`src/rtl/echo_arbiter.sv`:
```
// echo_arbiter: two-port round-robin front end that sequences the echo shift unit
// (load, shift, capture) and returns the registered result with a shift-by-3 mismatch flag.
`default_nettype none

module echo_arbiter #(
    parameter int SETTLE = 2
) (
    input  logic        Clk,
    input  logic        Reset,
    input  logic        Req0,
    input  logic        Req1,
    input  logic [15:0] Data0,
    input  logic [15:0] Data1,
    output logic        Done0,
    output logic        Done1,
    output logic [15:0] Result,
    output logic        Error,
    output logic        Busy,
    output logic [15:0] Echo_data_in,
    output logic [7:0]  Echo_command,
    input  logic [15:0] Echo_data_out
);

    localparam logic [2:0] S_IDLE    = 3'd0;
    localparam logic [2:0] S_LOAD    = 3'd1;
    localparam logic [2:0] S_EXEC    = 3'd2;
    localparam logic [2:0] S_CAPTURE = 3'd3;
    localparam logic [2:0] S_DONE    = 3'd4;

    localparam logic [3:0] SETTLE_LAST = 4'(SETTLE - 1);

    localparam logic [7:0] CMD_IDLE  = 8'h02;
    localparam logic [7:0] CMD_LOAD  = 8'h00;
    localparam logic [7:0] CMD_SHIFT = 8'h01;

    logic [2:0]  state;
    logic [2:0]  state_next;
    logic [3:0]  hold_cnt;
    logic [15:0] operand;
    logic        grant_id;
    logic        last_grant;
    logic        mismatch;

    logic        any_req;
    logic        pick;
    logic        phase_end;
    logic        holding;
    logic [15:0] expected;

    // Tie goes to the requester that did not win last time.
    always_comb begin
        any_req = Req0 | Req1;
        if (Req0 && Req1) begin
            pick = ~last_grant;
        end else begin
            pick = Req1;
        end
        phase_end = (hold_cnt == SETTLE_LAST);
        holding   = (state == S_LOAD) || (state == S_EXEC);
        expected  = {operand[12:0], 3'b000};
    end

    always_ff @(posedge Clk) begin
        if (Reset) begin
            state <= S_IDLE;
        end else begin
            state <= state_next;
        end
    end

    always_comb begin
        state_next = state;
        case (state)
            S_IDLE:    if (any_req)   state_next = S_LOAD;
            S_LOAD:    if (phase_end) state_next = S_EXEC;
            S_EXEC:    if (phase_end) state_next = S_CAPTURE;
            S_CAPTURE: state_next = S_DONE;
            S_DONE:    state_next = S_IDLE;
            default:   state_next = S_IDLE;
        endcase
    end

    always_ff @(posedge Clk) begin
        if (Reset) begin
            hold_cnt   <= 4'd0;
            operand    <= 16'h0000;
            grant_id   <= 1'b0;
            last_grant <= 1'b1;
            Result     <= 16'h0000;
            mismatch   <= 1'b0;
        end else begin
            if (holding && !phase_end) begin
                hold_cnt <= hold_cnt + 4'd1;
            end else begin
                hold_cnt <= 4'd0;
            end

            if ((state == S_IDLE) && any_req) begin
                operand    <= pick ? Data1 : Data0;
                grant_id   <= pick;
                last_grant <= pick;
            end

            if (state == S_CAPTURE) begin
                Result   <= Echo_data_out;
                mismatch <= (Echo_data_out != expected);
            end
        end
    end

    always_comb begin
        Echo_command = CMD_IDLE;
        Echo_data_in = 16'h0000;
        Busy         = 1'b1;
        Done0        = 1'b0;
        Done1        = 1'b0;
        Error        = 1'b0;
        case (state)
            S_IDLE: begin
                Busy = 1'b0;
            end
            S_LOAD: begin
                Echo_command = CMD_LOAD;
                Echo_data_in = operand;
            end
            S_EXEC, S_CAPTURE: begin
                Echo_command = CMD_SHIFT;
                Echo_data_in = operand;
            end
            S_DONE: begin
                Done0 = ~grant_id;
                Done1 = grant_id;
                Error = mismatch;
            end
            default: begin
                Busy = 1'b0;
            end
        endcase
    end

endmodule

`default_nettype wire

```
`config.mk`:
```
export PLATFORM = asap7
export DESIGN_NAME = echo_arbiter
export DESIGN_NICKNAME = d
export VERILOG_FILES = /design/src/rtl/echo_arbiter.sv
export SDC_FILE = /design/constraint.sdc
export NUM_CORES = 1
export LEC_CHECK = 0
export ABC_AREA = 1
export BUFFER_PORTS_ARGS = -buffer_cell BUFx2_ASAP7_75t_R
export CORE_MARGIN = 2
export CORE_UTILIZATION = 45
export CORNER = TC
export CTS_BUF_LIST = BUFx4_ASAP7_75t_R
export CTS_CLUSTER_SIZE = 28
export DETAILED_ROUTE_END_ITERATION = 7
export PLACE_DENSITY = 0.83
export SLEW_MARGIN = 5
export SYNTH_ARGS = -nofsm -noshare
export SYNTH_HDL_FRONTEND = slang
export SYNTH_SLANG_ARGS = --single-unit
```
`constraint.sdc`:
```
# times in ps, capacitances in fF
create_clock -name Clk -period 250 [get_ports Clk]
set_input_delay 37.5 -clock Clk [delete_from_list [all_inputs] [get_ports Clk]]
set_output_delay 37.5 -clock Clk [all_outputs]
set_load 2 [all_outputs]
```
==> results.md, run 1 <==
- Routed length on M2: 327 um
- Tightest Pin Transition: 85.2 ps
- Via count: 2,729
- Data arrival time at the worst-slack endpoint: 228 ps
- Ratio of routed vias to standard cells: 6.01
- Source-to-sink clock delay at the later pin of the worst-skew pair: 56 ps
- Worst Setup Slack, final: -15.5 ps
- Wire length of the first global-routing pass: 1.33 mm
- # setup viols final: 19
- Most frequent standard cell in the layout excluding fill and tap cells: BUFx2
- Unrepaired setup endpoints after global routing: yes
- Seq/Total Area, Yosys: 0.341
- # DRC: 0
- Final Hold Vio Count: 0
- Horizontal extent of the die: 12.9 um
- Critical Path Most Common Cell: NAND2x2
- WL final: 904 um
- Count of different cell masters after synthesis: 28
- Clock transition time at the flip-flop clock pins of the worst setup and hold paths: 25 ps
- Initial DRC Count: 34
- Top achievable clock speed: 3770 MHz
- Master of the slowest instance on the critical path: DFFHQNx1
- CTS Buf Count: 5
- Final cell count without fillers: 454
- WS Path Type: register to primary output
- Maximum fanout encountered on the critical timing path: 8
- Std cell rows: 32
- CP Capture Type: primary output
- Post-route ant nets: 0
- Overall power after layout: 1.09 mW
- Startpoint class of the critical path: register
- Hold Startpoint: Data1[7]
- Full die area: 167 um2
- Length of routed M3 wiring: 388 um
- Cells after DPL: 428
- Static Leakage: 42.6 nW
- Worst rel slew slack: 0.734
- Count of synthesis-stage warnings from yosys: 1
- Wire length on M4: 137 um
- Final Slew Violations: 0
- Layout Nets: 442
- Post-route clock skew: 3.31 ps
- Result of the run: complete, but fails checks
- Failing checks: negative setup slack
- Number of instances in the synthesized netlist: 282
- Worst setup path startpoint: state[1]
- Number of max-capacitance violations reported: 0
- Number of synthesized register bits: 42
- Total global-route track usage: 0.0620
- Cell area after technology mapping: 35.9 um2
- Routability-driven placement congestion ratio: 0.555
- Cells taking the most area after synthesis: DFFHQNx1 (34%), NOR2x1 (12%), AOI211x1 (8.3%)
- Area growth from synthesis to final layout: 31.8%
- Chip height: 12.9 um
- Iteration count of the initial detailed-routing pass: 2
- Utilization after layout: 0.618
- Power per unit of standard cell area: 23,000 nW/um2
- Yosys top cell by area: DFFHQNx1
- Number of buffers inserted for hold repair after clock tree synthesis: 0
- Shortest clock period the worst path allows after layout: 265 ps
- Critical path's largest stage delay: 66 ps
- Area share of the largest cell type after synthesis: 0.341
- Setup TNS: -225 ps
- Count of input and output buffers: 89
- Dominant delay contributor by cell family on the critical path: flip-flops
- Cells along the critical path: NAND2x2, NAND2x2, BUFx6f, NOR2x1, BUFx3
- Core box area: 76.5 um2
- Largest vdd supply drop: 5.52 mV
- Reg-to-reg critical path startpoint: state[2]
- Total number of H-tree levels: 2
- Maximum number of pins on one net before global-route repair: 33
- Final-layout fill cell count: 404
- Remaining global-route overflow: 0
- Buffers plus inverters on the worst setup path: 2
- Most frequent cells in the layout: BUFx2 (70), NOR2x1 (50), DFFHQNx1 (41)
- Clk root buf: BUFx4
- Critical Path RT: 213 ps
- Detail-routed net length per standard cell: 1.99 um
- Clock sink total: 42
- Placed wire-length estimate: 680 um
- Bufs on Longest Clock Path: 2
- Via count of the first global-routing pass: 2,613
- Starting density of the core: 0.469
- Path type of the worst min-delay path: input pin to register
- Share of final-layout standard cells stronger than drive strength 1: 0.485
- # diodes: 0
- TritonCTS clock tree: done
- Post-route fraction of the period consumed by the critical path: 1.06
- Ports: 96
- Average cell area after synthesis: 0.127 um2
## power breakdown
group          leakage [nW]  switching, mW  total (mW)  internal (mW)
clock network         0.725         0.0636       0.103         0.0391
logic                  32.4          0.318       0.613          0.294
registers              9.43         0.0680       0.374          0.306
total                  42.6          0.450        1.09          0.639
## per-layer routing
| layer | share of wire | track usage | vias to the layer above |
|---|---|---|---|
| M3 | 0.43 | 0.112 | 163 |
| M2 | 0.36 | 0.120 | 1410 |
| M7 | 0 | 0 | - |
| M1 | - | - | 1109 |
| M4 | 0.15 | 0.0526 | 47 |
| M5 | 0.055 | 0.0218 | 0 |
| M6 | 0 | 0 | 0 |
## final timing paths
path | endpoint | slack (ps) | depth (start not counted)
setup / recovery | Echo_data_in[2] | -15 | 5
hold / removal | operand[7] | 3 | 3
setup reg to reg | Result[8] | 2 | 7
hold reg to reg | Result[0] | 59 | 1
## cell type report
type,instances,area [um2],area share
multi-input cells,192,20.9,0.442
flip-flops and latches,42,12.3,0.259
repair buffers,114,9.86,0.208
well taps,64,1.87,0.0395
inverters,26,1.27,0.0268
clock buffers,5,0.510,0.0108
tie cells,6,0.262,0.00555
repair inverters,3,0.248,0.00524
clock inverters,2,0.131,0.00278
## tightest hold or removal path, delay by kind of cell
kind	cells	cell delay (ps)
AND/OR/NAND/NOR	1	9
AO/OA/AOI/OAI	1	13
buffers and inverters	1	15
## state kept, by name, indices dropped and copies added, names as in the netlist
register and count:
mismatch 1, last_grant 1, Result 16, hold_cnt 4, grant_id 1, state 3
operand 16
## metrics by stage
stage / setup WS [ps] / hold slack [ps] / area, um2
after floorplan: 27.5 / 48.6 / 36.1
after global placement: 3.17 / 60.0 / 43.5
after detailed placement: -2.11 / 59.2 / 43.5
after CTS: -21.7 / 3.31 / 45.4
after global routing: -24.3 / 2.64 / 47.3
final: -15.5 / 3.39 / 47.3
## kinds of logic after synthesis
family | share of synthesized area
simple gates | 0.321
flops | 0.341
xor+xnor | 0.0313
buf+inv | 0.0861
compound gates | 0.219
other cells | 0.00122
## synthesized netlist by cell type
| library cell | n |
|---|---|
| TIELOx1 | 1 |
| BUFx4f | 2 |
| OAI21x1 | 7 |
| BUFx3 | 5 |
| OA21x2 | 3 |
| DFFHQNx1 | 42 |
| NAND2x2 | 3 |
| NAND2x1 | 32 |
| XNOR2x2 | 3 |
| NAND3x2 | 1 |
| AOI211x1 | 17 |
| INVx2 | 1 |
| NOR2x2 | 4 |
| INVx1 | 24 |
| AND2x2 | 25 |
| BUFx2 | 11 |
| OR3x1 | 1 |
| XOR2x2 | 4 |
| INVx3 | 1 |
| AND3x1 | 1 |
| AO21x1 | 17 |
| BUFx6f | 3 |
| OA211x2 | 15 |
| AOI21x1 | 2 |
| AND4x1 | 1 |
| OAI22x1 | 2 |
| NOR3x1 | 3 |
| NOR2x1 | 51 |
## repair_timing
item,CTS,global route
cloned,1,5
setup buffers,5,9
gates resized for setup,35,15
endpoints found under the setup margin,26,53
pin swaps,1,13
Note: power is estimated with default switching activity, not from simulation.
==> run 2, diff against run 1 <==
--- a/config.mk
+++ b/config.mk
@@ -13,7 +13,7 @@
 export CTS_BUF_LIST = BUFx4_ASAP7_75t_R
 export CTS_CLUSTER_SIZE = 28
 export DETAILED_ROUTE_END_ITERATION = 7
-export PLACE_DENSITY = 0.83
+export PLACE_DENSITY = 0.86
 export SLEW_MARGIN = 5
 export SYNTH_ARGS = -nofsm -noshare
 export SYNTH_HDL_FRONTEND = slang
==> constraint.sdc (replaced) <==
# times in ps, capacitances in fF
create_clock -name Clk -period 210 [get_ports Clk]
set_input_delay 31.5 -clock Clk [delete_from_list [all_inputs] [get_ports Clk]]
set_output_delay 31.5 -clock Clk [all_outputs]
set_load 2 [all_outputs]
==> run 2 against run 1 <==
- the flow still finishes with violations (negative setup slack)
- register-to-register slack worse by 50 ps
- wire length down 0.88%
- core utilization grew 3.4 points
- global-route usage is essentially flat
- combinational power up 31%
- flip-flop and latch count unchanged
- first-iteration DRC count decreased by 26%
- clock power increased by 23%
- critical path type unchanged
- highest routed layer unchanged
==> results.md, run 2 (synthesis gave the netlist of run 1 again) <==
- Result of the run: complete, but fails checks
- Failing checks: negative setup slack
- Depth of the worst register-to-register path: 9 (+2)
- Share of final-layout standard cells stronger than drive strength 1: 0.521 (+0.0361)
- Power per unit of standard cell area: 27,600 nW/um2 (+20%)
- Final Slew Violations: 0 (unchanged)
- Horizontal extent of the die: 12.9 um (unchanged)
- Starting density of the core: 0.469 (unchanged)
- Static Leakage: 46.2 nW (+8.6%)
- Total number of H-tree levels: 2 (unchanged)
- Maximum fanout encountered on the critical timing path: 5 (-3)
- Area growth from synthesis to final layout: 38.9%
- Most frequent cells in the layout: BUFx2 (92), NOR2x1 (45), DFFHQNx1 (42)
- # setup viols final: 64 (+45)
- # DRC: 0 (unchanged)
- Ports: 96 (unchanged)
- Reg-to-reg critical path startpoint: state[1]
- Remaining global-route overflow: 0 (unchanged)
- Top achievable clock speed: 3780 MHz
- Full die area: 167 um2 (unchanged)
- Sequential standard cell area: 12.2 um2 (-0.12%)
- WL final: 896 um (-0.88%)
- Utilization after layout: 0.651 (+0.0335)
- Via count of the first global-routing pass: 2,718 (+4.0%)
- Initial DRC Count: 25 (-26%)
- Path type of the worst min-delay path: input pin to register
- Routability-driven placement congestion ratio: 0.555 (about the same)
- Shortest clock period the worst path allows after layout: 264 ps
- Iteration count of the initial detailed-routing pass: 4 (+2)
- Startpoint class of the critical path: register
- Post-route clock skew: 3.87 ps (+0.560 ps)
- Final cell count without fillers: 475 (+4.6%)
- Std cell rows: 32 (unchanged)
- Reg-to-reg setup timing slack: -48 ps (-50 ps)
- Placed wire-length estimate: 698 um (+2.5%)
- Wire length of the first global-routing pass: 1.34 mm (+0.98%)
- Source-to-sink clock delay at the later pin of the worst-skew pair: 57 ps (about the same)
- Total global-route track usage: 0.0620 (about the same)
- Via count: 2,754 (+0.92%)
- Count of input and output buffers: 89 (unchanged)
- Largest vdd supply drop: 10.5 mV (+90%)
- Tightest Pin Transition: 84.7 ps (-0.496 ps)
- Capture endpoint of the worst hold path: operand[4]
- Clk root buf: BUFx4
- Critical Path RT: 179 ps (-34 ps)
- Worst Setup Slack, final: -54.3 ps (-38.8 ps)
- Setup TNS: -2475 ps (-2250 ps)
- Post-route fraction of the period consumed by the critical path: 1.26
- Chip height: 12.9 um (unchanged)
- Largest registers: Result x16, operand x16, hold_cnt x4
- Number of max-capacitance violations reported: 0 (unchanged)
- Cells after DPL: 435 (+1.6%)
- Maximum number of pins on one net before global-route repair: 21 (-36%)
- Final Hold Vio Count: 0 (unchanged)
- Ratio of routed vias to standard cells: 5.80 (-3.5%)
- Unrepaired setup endpoints after global routing: yes
- TritonCTS clock tree: done
- CP Capture Type: primary output
- Worst hold path cell count: 3 (unchanged)
- Clock sink total: 42 (unchanged)
- Footprint of the multi-input gates: 21.3 um2 (+2.1%)
- Bufs on Longest Clock Path: 2 (unchanged)
- Core box area: 76.5 um2 (unchanged)
- CTS Buf Count: 5 (unchanged)
- Most frequent standard cell in the layout excluding fill and tap cells: BUFx2
- Worst Setup Slack post-DPL: -1.42 ps (+0.697 ps)
- Detail-routed net length per standard cell: 1.89 um (-5.3%)
- WS Path Type: register to primary output
- Data arrival time at the worst-slack endpoint: 233 ps (+5 ps)
- Final-layout fill cell count: 410 (+1.5%)
- Worst rel slew slack: 0.735 (+0.00155)
- Hold Startpoint: Data1[4]
- # diodes: 0 (unchanged)
- Clock transition time at the flip-flop clock pins of the worst setup and hold paths: 26 ps (+2 ps)
- Post-route ant nets: 0 (unchanged)
- Layout Nets: 462 (+4.5%)
- FF-to-FF End: Result[6]
## run 2: cell types whose count changed in the layout (fill, tap and decap cells not counted), moves of 4 or more
cell,change
BUFx3,-11
BUFx2,+22
NOR2x2,+5
BUFx6f,+12
NOR2x1,-5
AND2x2,-4
AND2x4,+4
## run 2: worst max path at each step
stage,depth (start not counted),end,from
3_5_place_dp,7,operand[4],state[0]
3_3_place_gp,5,Echo_data_in[10],state[2]
6_report,6,Echo_data_in[10],state[1]
5_1_grt,6,Echo_data_in[10],state[1]
4_1_cts,6,Echo_data_in[8],state[0]
2_1_floorplan,7,state[0],state[0]
## run 2: worst max-delay path: stages (launching register included)
cell and delay [ps]:
DFFHQNx1 58, BUFx6f 21, NAND2x2 10, NAND2x2 20, BUFx6f 27, NOR2x1 13
BUFx3 24
## run 2: area by class of cell
cell class              instances  area share
inverters                      26      0.0243
clock buffers                   5      0.0102
clock inverters                 3     0.00380
repair buffers                137       0.246
well taps                      64      0.0374
multi-input cells             192       0.428
tie cells                       6     0.00526
flip-flops and latches         42       0.246
## run 2: power by group
group          total (mW)  switching, mW  internal [mW]
logic               0.803          0.391          0.411
clock network       0.127         0.0796         0.0477
registers           0.444         0.0803          0.364
total                1.37          0.551          0.823
## run 2: through the flow
stage | hold WS (ps) | cell area, um2 | total power [mW]
4_1_cts | 0.417 | 48.1 | 1.32
5_1_grt | 2.32 | 49.8 | 1.42
2_1_floorplan | 42.6 | 36.3 | 0.948
3_3_place_gp | 58.6 | 44.5 | 1.10
3_5_place_dp | 59.3 | 44.5 | 1.10
6_report | 1.43 | 49.8 | 1.37
## run 2: routing by layer
layer	vias to the layer above	track usage	routed length (um)
M1	1151	-	-
M2	1380	0.122	322
M3	166	0.119	405
M4	57	0.0352	103
M5	0	0.0287	64
M6	0	0	0
M7	-	0	0
## run 2: timing repair
action | 4_1_cts | 5_1_grt
cloned | 1 | 4
gates resized for setup | 33 | 23
endpoints found under the setup margin | 23 | 64
pin swaps | 3 | 42
setup buffers | 7 | 7
hold buffers | 15 | 0
hold endpoints to repair | 15 | 0
==> run 3, diff against run 2 <==
--- a/config.mk
+++ b/config.mk
@@ -14,6 +14,7 @@
 export CTS_CLUSTER_SIZE = 28
 export DETAILED_ROUTE_END_ITERATION = 7
 export PLACE_DENSITY = 0.86
+export SETUP_SLACK_MARGIN = 20.0
 export SLEW_MARGIN = 5
 export SYNTH_ARGS = -nofsm -noshare
 export SYNTH_HDL_FRONTEND = slang
==> run 3 against run 2 <==
- the flow finishes with violations (negative hold slack, negative setup slack)
- clock power grew 3%
- combinational power grew 3.9%
- wire length grew 1.9%
- via count grew 1.2%
- core utilization grew 0.61 points
- worst hold slack lost 2.9 ps
- register-to-register slack gained 18 ps
- sequential power is essentially flat
- critical path type unchanged
==> results.md, run 3 (synthesis gave the netlist of run 1 again) <==
- Initial DRC Count: 35 (+40%)
- TritonCTS clock tree: done
- Post-route ant nets: 0 (unchanged)
- Busiest layer in global routing: M3
- WL final: 913 um (+1.9%)
- Total net switching power: 0.560 mW (+1.7%)
- Total number of H-tree levels: 2 (unchanged)
- GR M2 Demand/Resource: 0.126 (+0.00354)
- Tightest Pin Transition: 85.7 ps (+1.09 ps)
- Static Leakage: 47.8 nW (+3.4%)
- Hold Startpoint: Data1[0]
- Top achievable clock speed: 3820 MHz (+0.90%)
- Int Pwr: 0.849 mW (+3.2%)
- Cells along the critical path: BUFx6f, NAND2x2, NAND2x2, BUFx6f, NOR2x1, BUFx3
- Largest registers: Result x16, operand x16, hold_cnt x4
- Std cell rows: 32 (unchanged)
- Result of the run: complete, but fails checks
- Placed wire-length estimate: 708 um (+1.5%)
- Worst Setup Slack, final: -51.9 ps (+2.36 ps)
- Final Hold Vio Count: 1 (+1)
- # setup viols final: 64 (unchanged)
- Chip height: 12.9 um (unchanged)
- Worst setup path startpoint: state[0]
- Ratio of routed vias to standard cells: 5.87 (+1.2%)
- Power per unit of standard cell area: 28,000 nW/um2 (+1.6%)
- WS Path Type: register to primary output
- Maximum fanout encountered on the critical timing path: 5 (unchanged)
- Most frequent standard cell in the layout excluding fill and tap cells: BUFx2
- Critical path's largest stage delay: 58 ps (about the same)
- Path type of the worst min-delay path: input pin to register
- Full die area: 167 um2 (unchanged)
- Worst rel slew slack: 0.732 (-0.00339)
- Data arrival time at the worst-slack endpoint: 230 ps (-2 ps)
- Bufs on Longest Clock Path: 2 (unchanged)
- Critical Path RT: 179 ps (about the same)
- CP Capture Type: primary output
- Final Slew Violations: 0 (unchanged)
- Via count of the first global-routing pass: 2,774 (+2.1%)
- Failing checks: negative hold slack, negative setup slack
- Detail-routed net length per standard cell: 1.92 um (+1.9%)
- Maximum number of pins on one net before global-route repair: 21 (unchanged)
- Ports: 96 (unchanged)
- Area growth from synthesis to final layout: 40.2%
- Post-route clock skew: 4.69 ps (+0.825 ps)
- Unrepaired setup endpoints after global routing: yes
- Total global-route track usage: 0.0652 (+0.00324)
- Core box area: 76.5 um2 (unchanged)
- Startpoint class of the critical path: register
- Count of input and output buffers: 89 (unchanged)
- Remaining global-route overflow: 0 (unchanged)
- Share of final-layout standard cells stronger than drive strength 1: 0.523 (+0.00243)
- Worst Setup Slack post-DPL: -3.74 ps (-2.32 ps)
- M4 Use GR: 0.0320 (-0.00311)
- Number of max-capacitance violations reported: 0 (unchanged)
- # DRC: 0 (unchanged)
- Register share of total power: 0.316 (-0.007)
- Horizontal extent of the die: 12.9 um (unchanged)
- Clock transition time at the flip-flop clock pins of the worst setup and hold paths: 26 ps (about the same)
- M3 global-route usage: 0.135 (+0.0159)
- Shortest clock period the worst path allows after layout: 262 ps (-2.36 ps)
- Routability-driven placement congestion ratio: 0.577 (+4.0%)
- Starting density of the core: 0.469 (unchanged)
- Iteration count of the initial detailed-routing pass: 4 (unchanged)
- Proportion of total power due to net switching: 0.397 (-0.00360)
- Fraction of power consumed by the clock network: 0.093 (about the same)
- Smallest hold slack: -1.51 ps (-2.94 ps)
- Clk root buf: BUFx4
- Clock sink total: 42 (unchanged)
- CTS Buf Count: 5 (unchanged)
- Layout Nets: 462 (unchanged)
- Master of the slowest instance on the critical path: DFFHQNx1
- Wire length of the first global-routing pass: 1.40 mm (+4.5%)
- Largest vdd supply drop: 8.54 mV (-19%)
- Overall power after layout: 1.41 mW (+2.6%)
- Reg-to-reg critical path startpoint: state[0]
- Most frequent cells in the layout: BUFx2 (80), NOR2x1 (43), DFFHQNx1 (42)
- Logic pwr share: 0.591 (+0.007)
- Post-route fraction of the period consumed by the critical path: 1.25 (-0.0112)
- # diodes: 0 (unchanged)
- Source-to-sink clock delay at the later pin of the worst-skew pair: 57 ps (about the same)
- Via count: 2,786 (+1.2%)
[run 3: cell types whose count changed in the layout (fill, tap and decap cells not counted), moves of 2 or more]
cell / change
BUFx2: -12
BUFx6f: +7
BUFx3: +6
NOR2x1: -2
NOR2x2: +2
[run 3: worst paths after layout]
kind | to | slack, ps | cells past startpoint
hold reg to reg | Result[0] | 62 | 1
setup reg to reg | Result[9] | -30 | 8
setup / recovery | Echo_data_in[9] | -52 | 6
hold / removal | operand[0] | -2 | 3
[run 3: routing by layer]
metal / vias to the layer above / part of all wire / wire length, um
M2: 1410 / 0.34 / 309
M1: 1151 / - / -
M7: - / 0 / 0
M5: 0 / 0.070 / 64
M6: 0 / 0 / 0
M3: 171 / 0.48 / 438
M4: 54 / 0.11 / 100
[run 3: cell type report]
type / instances / area [um2]
Fill cell: 382 / 26.2
Multi-Input combinational cell: 192 / 21.3
Timing Repair Buffer: 137 / 12.7
Sequential cell: 42 / 12.2
Tap cell: 64 / 1.87
Inverter: 26 / 1.24
Clock buffer: 6 / 0.612
Tie cell: 6 / 0.262
Clock inverter: 2 / 0.117
[run 3: timing repair]
action                                  in CTS  in global routing
cloned                                       5                  0
endpoints found under the setup margin      62                 65
hold buffers                                 6                  2
hold endpoints to repair                     6                  2
gates resized for setup                     54                  5
pin swaps                                   20                  9
setup buffers                               13                  1
[run 3: power by group through the flow]
stage,combinational [mW],sequential (mW),clock [mW]
6_report,0.834,0.445,0.131
5_1_grt,0.870,0.451,0.138
4_1_cts,0.823,0.443,0.132
3_5_place_dp,0.683,0.456,0
3_3_place_gp,0.675,0.454,0
2_1_floorplan,0.534,0.443,0
[run 3: critical path: cells and delay by family, from the launching register on]
family | cells | cell delay, ps
flops | 1 | 58
simple gates | 3 | 43
buf+inv | 3 | 71
[run 3: stage by stage]
| step | utilization | instances | TNS [ps] | instance area [um2] |
|---|---|---|---|---|
| finish | 0.658 | 475 | -2070 | 50.3 |
| global route | 0.658 | 475 | -2499 | 50.3 |
| CTS | 0.651 | 472 | -1943 | 49.8 |
| detailed placement | 0.594 | 440 | -51.5 | 45.4 |
| global placement | 0.594 | 440 | -2.10 | 45.4 |
| floorplan | - | 287 | -9.62 | 37.0 |
